==> src/rtl/mem_port_arbiter.sv <==
// Arbitrates one single-ported memory between fetch (IF) and load/store (MEM); MEM wins ties.
// Access takes >=3 cycles (IDLE->BUSY->DONE); ARB_PERF_CNT_EN adds saturating stall/conflict counters.
module mem_port_arbiter #(
    parameter int AW      = 32,
    parameter int DW      = 32,
    parameter int TIMEOUT = 16
) (
    input  logic          clk,
    input  logic          reset,
    input  logic          if_req,
    input  logic [AW-1:0] if_addr,
    input  logic          if_flush,
    output logic          if_ready,
    output logic [DW-1:0] if_rdata,
    input  logic          d_req,
    input  logic          d_we,
    input  logic [AW-1:0] d_addr,
    input  logic [DW-1:0] d_wdata,
    output logic          d_ready,
    output logic [DW-1:0] d_rdata,
    output logic          stall_if,
    output logic          stall_mem,
    output logic          mem_req,
    output logic          mem_we,
    output logic [AW-1:0] mem_addr,
    output logic [DW-1:0] mem_wdata,
    input  logic [DW-1:0] mem_rdata,
    input  logic          mem_ready,
    output logic          arb_err
`ifdef ARB_PERF_CNT_EN
    ,
    output logic [31:0]   perf_if_stall,
    output logic [31:0]   perf_mem_stall,
    output logic [31:0]   perf_conflict
`endif
);

    localparam int CW = $clog2(TIMEOUT);

    typedef enum logic [2:0] {IDLE, BUSY_D, BUSY_I, DONE_D, DONE_I} state_t;

    state_t          r_state;
    logic [CW-1:0]   r_cnt;
    logic            r_drop;
    logic            r_if_done;
    logic            r_d_done;
    logic            r_mem_req;
    logic            r_mem_we;
    logic [AW-1:0]   r_mem_addr;
    logic [DW-1:0]   r_mem_wdata;
    logic [DW-1:0]   r_if_rdata;
    logic [DW-1:0]   r_d_rdata;
    logic            r_arb_err;
    logic            w_if_ready;
    logic            w_d_ready;

    always_ff @(posedge clk or posedge reset) begin
        if (reset) begin
            r_state     <= IDLE;
            r_cnt       <= '0;
            r_drop      <= 1'b0;
            r_if_done   <= 1'b0;
            r_d_done    <= 1'b0;
            r_mem_req   <= 1'b0;
            r_mem_we    <= 1'b0;
            r_mem_addr  <= '0;
            r_mem_wdata <= '0;
            r_if_rdata  <= '0;
            r_d_rdata   <= '0;
            r_arb_err   <= 1'b0;
        end else begin
            r_if_done <= 1'b0;
            r_d_done  <= 1'b0;
            case (r_state)
                IDLE: begin
                    r_cnt  <= '0;
                    r_drop <= 1'b0;
                    if (d_req) begin
                        r_state     <= BUSY_D;
                        r_mem_req   <= 1'b1;
                        r_mem_we    <= d_we;
                        r_mem_addr  <= d_addr;
                        r_mem_wdata <= d_wdata;
                    end else if (if_req && !if_flush) begin
                        r_state    <= BUSY_I;
                        r_mem_req  <= 1'b1;
                        r_mem_we   <= 1'b0;
                        r_mem_addr <= if_addr;
                    end
                end
                BUSY_D, BUSY_I: begin
                    if (r_state == BUSY_I && if_flush)
                        r_drop <= 1'b1;
                    if (mem_ready) begin
                        r_mem_req <= 1'b0;
                        r_mem_we  <= 1'b0;
                        if (r_state == BUSY_D) begin
                            r_d_rdata <= mem_rdata;
                            r_d_done  <= 1'b1;
                            r_state   <= DONE_D;
                        end else begin
                            r_if_rdata <= mem_rdata;
                            // a flush seen in the final BUSY cycle also kills the pulse
                            r_if_done  <= !(r_drop || if_flush);
                            r_state    <= DONE_I;
                        end
                    end else if (r_cnt == CW'(TIMEOUT - 1)) begin
                        r_mem_req <= 1'b0;
                        r_mem_we  <= 1'b0;
                        r_arb_err <= 1'b1;
                        r_drop    <= 1'b0;
                        r_state   <= IDLE;
                    end else begin
                        r_cnt <= r_cnt + 1'b1;
                    end
                end
                DONE_D, DONE_I: begin
                    r_drop  <= 1'b0;
                    r_state <= IDLE;
                end
                default: r_state <= IDLE;
            endcase
        end
    end

    assign w_if_ready = r_if_done & ~if_flush;
    assign w_d_ready  = r_d_done;

    assign if_ready  = w_if_ready;
    assign d_ready   = w_d_ready;
    assign if_rdata  = r_if_rdata;
    assign d_rdata   = r_d_rdata;
    assign stall_if  = if_req & ~w_if_ready;
    assign stall_mem = d_req & ~w_d_ready;
    assign mem_req   = r_mem_req;
    assign mem_we    = r_mem_we;
    assign mem_addr  = r_mem_addr;
    assign mem_wdata = r_mem_wdata;
    assign arb_err   = r_arb_err;

`ifdef ARB_PERF_CNT_EN
    logic [31:0] r_perf_if;
    logic [31:0] r_perf_mem;
    logic [31:0] r_perf_cfl;
    logic        w_conflict;

    assign w_conflict = (r_state == IDLE) & d_req & if_req;

    always_ff @(posedge clk or posedge reset) begin
        if (reset) begin
            r_perf_if  <= '0;
            r_perf_mem <= '0;
            r_perf_cfl <= '0;
        end else begin
            if (stall_if && r_perf_if != 32'hFFFF_FFFF)
                r_perf_if <= r_perf_if + 32'd1;
            if (stall_mem && r_perf_mem != 32'hFFFF_FFFF)
                r_perf_mem <= r_perf_mem + 32'd1;
            if (w_conflict && r_perf_cfl != 32'hFFFF_FFFF)
                r_perf_cfl <= r_perf_cfl + 32'd1;
        end
    end

    assign perf_if_stall  = r_perf_if;
    assign perf_mem_stall = r_perf_mem;
    assign perf_conflict  = r_perf_cfl;
`endif

endmodule

==> config.mk <==
export PLATFORM = asap7
export DESIGN_NAME = mem_port_arbiter
export DESIGN_NICKNAME = d
export VERILOG_FILES = /design/src/rtl/mem_port_arbiter.sv
export SDC_FILE = /design/constraint.sdc
export NUM_CORES = 1
export LEC_CHECK = 0
export BUFFER_PORTS_ARGS = -buffer_cell BUFx2_ASAP7_75t_R
export CELL_PAD_IN_SITES_DETAIL_PLACEMENT = 0
export CELL_PAD_IN_SITES_GLOBAL_PLACEMENT = 1
export CORE_ASPECT_RATIO = 0.7
export CORE_MARGIN = 1.2
export CORE_UTILIZATION = 40
export CORNER = WC
export DETAILED_ROUTE_END_ITERATION = 16
export HOLD_SLACK_MARGIN = 6.0
export PLACE_DENSITY = 0.81
export SLEW_MARGIN = 20
export SYNTH_ARGS = -nofsm -noshare
export SYNTH_HDL_FRONTEND = slang
export SYNTH_SLANG_ARGS = --single-unit
==> constraint.sdc <==
# times in ps, capacitances in fF
create_clock -name clk -period 930 [get_ports clk]
set_clock_uncertainty 20 [all_clocks]
set_input_delay 93 -clock clk [delete_from_list [all_inputs] [get_ports clk]]
set_output_delay 93 -clock clk [all_outputs]
set_load 5 [all_outputs]
==> flow_metrics.tcl, run 1 <==
set metrics [dict create \
    ios 270 \
    die_area_sq_um 327 \
    setup_ws_ps 366 \
    yosys-top-cells-count "142 x INVx1, 141 x DFFASRHQNx1, 131 x OA21x2" \
    cp-start-kind "flop" \
    critPathBufInv 2 \
    htree_num_levels 4 \
    fin_crit_sh 0.607 \
    ys_async_sr_fraction 1.00 \
    reg2reg_from "r_state[2]" \
    fmax_mhz 1770 \
    ant_nets 0 \
    crit_path_cell_trace "NAND2x1 > OR3x1 > BUFx2 > INVx2 > AO221x1" \
    drc 0 \
    clkTransAtPathRegs_ps 24 \
    num-fill-cells 1346 \
    drtPass1Iterations 4 \
    ys_types 30 \
    yosysTopAreaCell "DFFASRHQNx1" \
    finalWorstPathRequiredPeriod_ps 564 \
    p_leak_nw 1350 \
    die_w_um 21.1 \
    yosys_warnings 1 \
    layout-area-overhead-vs-synth_pct 40.3 \
    tns_ps 0 \
    synth.avg_cell_area_sq_um 0.142 \
    num_rows 47 \
    cp_slowest_cell "INVx2" \
    yosys.area_share.simple 0.110 \
    synth_seq_cells 141 \
    synthTopCellsByArea "DFFASRHQNx1 55%, OA21x2 14%, AO21x1 9.1%, INVx1 6.3%, OR2x2 5.8%" \
    ys_seq_area_frac 0.546 \
    arrival_ps 632 \
    cts_sinks 141 \
    cp.required_ps 998 \
    rr_worst_depth 5 \
    grt_pass1_vias 7243 \
    grt_overflow 0 \
    synthCells 690 \
    wirelength_mm 2.57 \
    core_area_sq_um 236 \
    dp_hpwl_mm 1.81 \
    via_per_inst 6.22 \
    netlist.area_leader.share 0.546 \
    drive_above_1_share 0.549 \
    wl_m3_mm 1.09 \
    diodes 0 \
    m4_length_um 349 \
    io_buffer_count 269 \
    maxCapViolCount 0 \
    synth_most_common_cell "INVx1" \
    hold_violations 0 \
    slew_headroom 0.323 \
    grt_max_degree 71 \
    regToRegEndpoint "r_state[0]" \
    clk_latency_ps 122 \
    cts-root-buf "BUFx4" \
    wl_m2_um 981 \
    slowest_delay_ps 138 \
    crit_start "r_state[2]" \
    p_per_area_mw_per_mm2 6310 \
    synth-compound-area-share 0.239 \
    hold_path_class "in2reg" \
    die_h_um 15.5 \
    cts-buffers-inserted 17 \
    hold_start "if_addr[29]" \
    track_usage 0.0924 \
    reg2reg_setup_slack_ps 366 \
    wl_per_cell_um 1.97 \
    cp_top_family "buffers and inverters" \
    vias 8119 \
    postCtsSetupBuffers 0 \
    nets 1333 \
    drv_slew 0 \
    synth_xor_area_frac 0.00179 \
    grt_pass1_wl_mm 3.90 \
    start_util 0.414 \
    path_depth 5 \
    clk_path_buf_depth 2 \
    holdPathEnd "mem_addr[29]" \
    syn-cell-area_sq_um 97.9 \
    crit_type "reg2reg" \
    dp_slack_ps 289 \
    tightest_slew_ps 217 \
    finalWeightedCongestion 0.557 \
    endpoint_kind "flop" \
    synth_comb_area_leader "compound AO/OA/AOI/OAI gates" \
    synth_fa_ha_area_frac 0 \
    ys.flop_type "DFFASRHQNx1" \
    outcome "complete, no violations" \
    setup_viol 0 \
    worstHoldPathCells 3 \
    cts_tree "done" \
    worst-path-max-fanout 34 \
    irDropWorstVdd_uv 1800 \
    rsz0062_at_grt "false" \
    drt_iter0_drc 199 \
]
## through the flow
step | hold WS, ps | total power, W | util | std cells | cell area [sq um]
after floorplan | 58.0 | 0.000626 | - | 830 | 104
after global placement | 61.2 | 0.000725 | 0.522 | 1158 | 123
after detailed placement | 61.3 | 0.000727 | 0.522 | 1158 | 123
after CTS | 6.03 | 0.000867 | 0.568 | 1263 | 134
after global routing | 6.02 | 0.000897 | 0.581 | 1305 | 137
final | 12.5 | 0.000866 | 0.581 | 1305 | 137
## layer usage
metal | up-vias | global-route usage | share of wire
M7 | - | 0 | 0
M1 | 3037 | - | -
M6 | 0 | 0 | 0
M5 | 0 | 0.0340 | 0.058
M3 | 613 | 0.158 | 0.42
M2 | 4310 | 0.219 | 0.38
M4 | 159 | 0.0480 | 0.14
## layout make-up
class	count	area (sq um)	area share
tie cells	141	6.17	0.0449
well taps	94	2.74	0.0200
inverters	144	6.42	0.0467
clock buffers	20	3.85	0.0280
flip-flops and latches	141	53.5	0.389
repair buffers	391	28.7	0.209
clock inverters	12	1.65	0.0120
multi-input cells	362	34.4	0.250
## layout by cell type (no fill, tap or decap), types with 6 or more instances in the layout
cell type    instances
NAND2x1              6
DFFASRHQNx1        141
AND2x2              35
BUFx10              18
OA21x2             131
AO21x1             101
TIEHIx1            141
INVx1              140
OR2x2               65
BUFx2              387
## kinds of logic after synthesis
family                    after synthesis
AOI/OAI and AO/OA                     241
other                                   1
buffers and inverters                 186
xor gates and xnor gates                1
and+or+nand+nor                       120
DFF                                   141
## worst max-delay path by stage
stage                   end  slack, ps
2_1_floorplan       arb_err        145
3_5_place_dp   mem_addr[13]        289
5_1_grt          d_rdata[3]        335
6_report         r_state[0]        366
4_1_cts          r_state[0]        365
3_3_place_gp   mem_addr[17]        299
## worst min-delay path: stages
cell	delay, ps
BUFx2	23
AO21x1	29
OA21x2	35
## state kept, by name, indices dropped and copies added, names as in the netlist
| signal | flops |
|---|---|
| arb_err | 1 |
| d_rdata | 32 |
| d_ready | 1 |
| if_rdata | 32 |
| mem_addr | 32 |
| mem_req | 1 |
| mem_wdata | 32 |
| mem_we | 1 |
| r_cnt | 4 |
| r_drop | 1 |
| r_if_done | 1 |
| r_state | 3 |
## power breakdown
part | switching (W) | total, W | internal (W)
logic | 0.000265 | 0.000459 | 0.000193
registers | 0.0000226 | 0.000272 | 0.000249
clock network | 0.0000618 | 0.000135 | 0.0000735
total | 0.000350 | 0.000866 | 0.000515
## timing repair
item	CTS	global route
endpoints found under the hold margin	127	47
setup endpoints to repair	0	0
hold buffers	73	40
resized for setup	0	0
Power figures use the tool's default switching activity.
==> run 2: changes to the inputs <==
- ABC_AREA: not set -> 1
- PLACE_DENSITY: 0.81 -> 0.82
- clock period: 930 -> 540 ps (I/O delays scaled with it)
==> flow_metrics.tcl, run 2 <==
set metrics [dict create \
    outcome "complete, no violations" \
    drt_iter0_drc 132 \
    syn-cell-area_sq_um 99.9 \
    yosysTopAreaCell "DFFASRHQNx1" \
    cts_resized 0 \
    whs_ps 12.8 \
    postCtsSetupBuffers 0 \
    cts-buffers-inserted 17 \
    synth_most_common_cell "INVx1" \
    ys.flop_type "DFFASRHQNx1" \
    nets 1531 \
    wl_m3_mm 1.09 \
    clkTransAtPathRegs_ps 22 \
    grt_overflow 0 \
    ant_nets 0 \
    p_leak_nw 1510 \
    ios 270 \
    setup_viol 0 \
    dp_hpwl_mm 1.83 \
    rr_worst_depth 6 \
    ys_types 25 \
    core_area_sq_um 244 \
    synth_seq_cells 141 \
    cp.required_ps 610 \
    cts-root-buf "BUFx4" \
    yosys-top-cells-count "177 x INVx1, 163 x AO21x1, 141 x DFFASRHQNx1" \
    ys_async_sr_fraction 1.00 \
    fin_util 0.616 \
    yosys_warnings 1 \
    drive_above_1_share 0.439 \
    die_w_um 21.3 \
    m4_length_um 378 \
    arrival_ps 543 \
    hold_path_class "in2reg" \
    rsz0062_at_grt "false" \
    mostFrequentLayoutCell "BUFx2" \
    irDropWorstVdd_uv 2780 \
    p_per_area_mw_per_mm2 9390 \
    regToRegEndpoint "mem_wdata[26]" \
    clk_latency_ps 123 \
    fmax_mhz 2120 \
    tightest_slew_ps 240 \
    track_usage 0.0953 \
    cts_tree "done" \
    htree_num_levels 4 \
    drtPass1Iterations 4 \
    layout-area-overhead-vs-synth_pct 50.4 \
    diodes 0 \
    wirelength_mm 2.59 \
    layout_common_cells "524 x BUFx2, 175 x INVx1, 163 x AO21x1" \
    endpoint_kind "flop" \
    synthTopCellsByArea "DFFASRHQNx1 53%, AO21x1 14%, NOR2x1 9.1%, INVx1 7.7%, AND2x2 3.1%" \
    reg2reg_from "r_state[0]" \
    fin_crit_sh 0.875 \
    ys_seq_area_frac 0.535 \
    crit_start "r_state[0]" \
    wl_per_cell_um 1.72 \
    final-instance-count-excl-fill 1505 \
    cts_sinks 141 \
    worst-path-max-fanout 32 \
    grt_max_degree 80 \
    tns_ps 0 \
    grt_pass1_wl_mm 4.12 \
    vias 8781 \
    start_util 0.409 \
    io_buffer_count 269 \
    maxCapViolCount 0 \
    finalWeightedCongestion 0.560 \
    setup_ws_ps 67.4 \
    cp-start-kind "flop" \
    cp-endpoint "mem_wdata[26]" \
    hold_violations 0 \
    num_rows 48 \
    dp_cells 1225 \
    die_area_sq_um 333 \
    slew_headroom 0.250 \
    dp_slack_ps 80.4 \
    num-fill-cells 1318 \
    wl_m2_um 988 \
    synth.avg_cell_area_sq_um 0.135 \
    crit_type "reg2reg" \
    reg2reg_setup_slack_ps 67 \
    drv_slew 0 \
    die_h_um 15.6 \
    netlist.area_leader.share 0.535 \
    grt_pass1_vias 8249 \
    synthCells 742 \
    finalWorstPathRequiredPeriod_ps 473 \
    drc 0 \
    clk_path_buf_depth 2 \
    via_per_inst 5.83 \
]
-- run 2: changes by cell type in the layout (fill, tap and decap cells not counted), sizes merged, moves of 15 or more --
cell | before | now
BUF | 411 | 564
OA21 | 131 | 3
NOR2 | 2 | 107
OR2 | 65 | 0
AO21 | 102 | 163
AND3 | 3 | 33
INV | 154 | 181
NAND2 | 6 | 21
-- run 2: metrics by stage --
step | total power (W) | area, sq um
floorplan | 0.000968 | 106
global placement | 0.00113 | 127
detailed placement | 0.00114 | 127
CTS | 0.00142 | 150
global route | 0.00146 | 150
finish | 0.00141 | 150
-- run 2: final cells by class --
type,count,area [sq um],share of cell area
tap,96,2.80,0.0186
inverter,179,7.95,0.0528
clock buffer,30,5.45,0.0363
multi-input combinational,382,34.7,0.231
sequential,141,53.5,0.355
clock inverter,2,0.146,0.000970
timing repair buffer,534,39.7,0.264
tie,141,6.17,0.0410
-- run 2: how the worst min path moves through the flow --
stage / from / slack (ps) / to / cells past startpoint
floorplan: if_flush / 50 / r_if_done / 2
global placement: arb_err / 65 / arb_err / 1
detailed placement: arb_err / 64 / arb_err / 1
CTS: d_wdata[0] / 6 / mem_wdata[0] / 5
global route: d_wdata[15] / 6 / mem_wdata[15] / 5
finish: d_wdata[17] / 13 / mem_wdata[17] / 5
-- run 2: repair_timing --
item / in CTS / in global routing
hold buffers: 244 / 4
hold endpoints to repair: 212 / 4
endpoints found under the setup margin: 0 / 0
-- run 2: per-layer routing --
metal / vias to the layer above / track usage / part of all wire
M1: 3403 / - / -
M2: 4591 / 0.229 / 0.38
M3: 641 / 0.167 / 0.42
M4: 146 / 0.0456 / 0.15
M5: 0 / 0.0314 / 0.052
M6: 0 / 0 / 0
M7: - / 0 / 0
-- run 2: cell families (layout without fill, tap and decap cells) --
group                  count (synthesis)  after routing  synth area share
flip-flops                           141            141             0.535
buffers and inverters                218            745             0.117
AND/OR/NAND/NOR                      200            200             0.182
XOR/XNOR                               2              2           0.00321
other                                  1            141          0.000438
AO/OA/AOI/OAI                        180            180             0.162
-- run 2: power breakdown --
group	switching [W]	internal, W	total [W]
sequential	0.0000502	0.000391	0.000442
clock	0.0000895	0.000160	0.000250
combinational	0.000445	0.000274	0.000720
total	0.000585	0.000825	0.00141
-- run 2: worst max-delay path, cell delays in order (launching register included) --
cell	delay, ps
DFFASRHQNx1	145
NAND3x2	41
INVx2	35
BUFx3	79
AND3x1	58
BUFx2	27
AO21x1	21
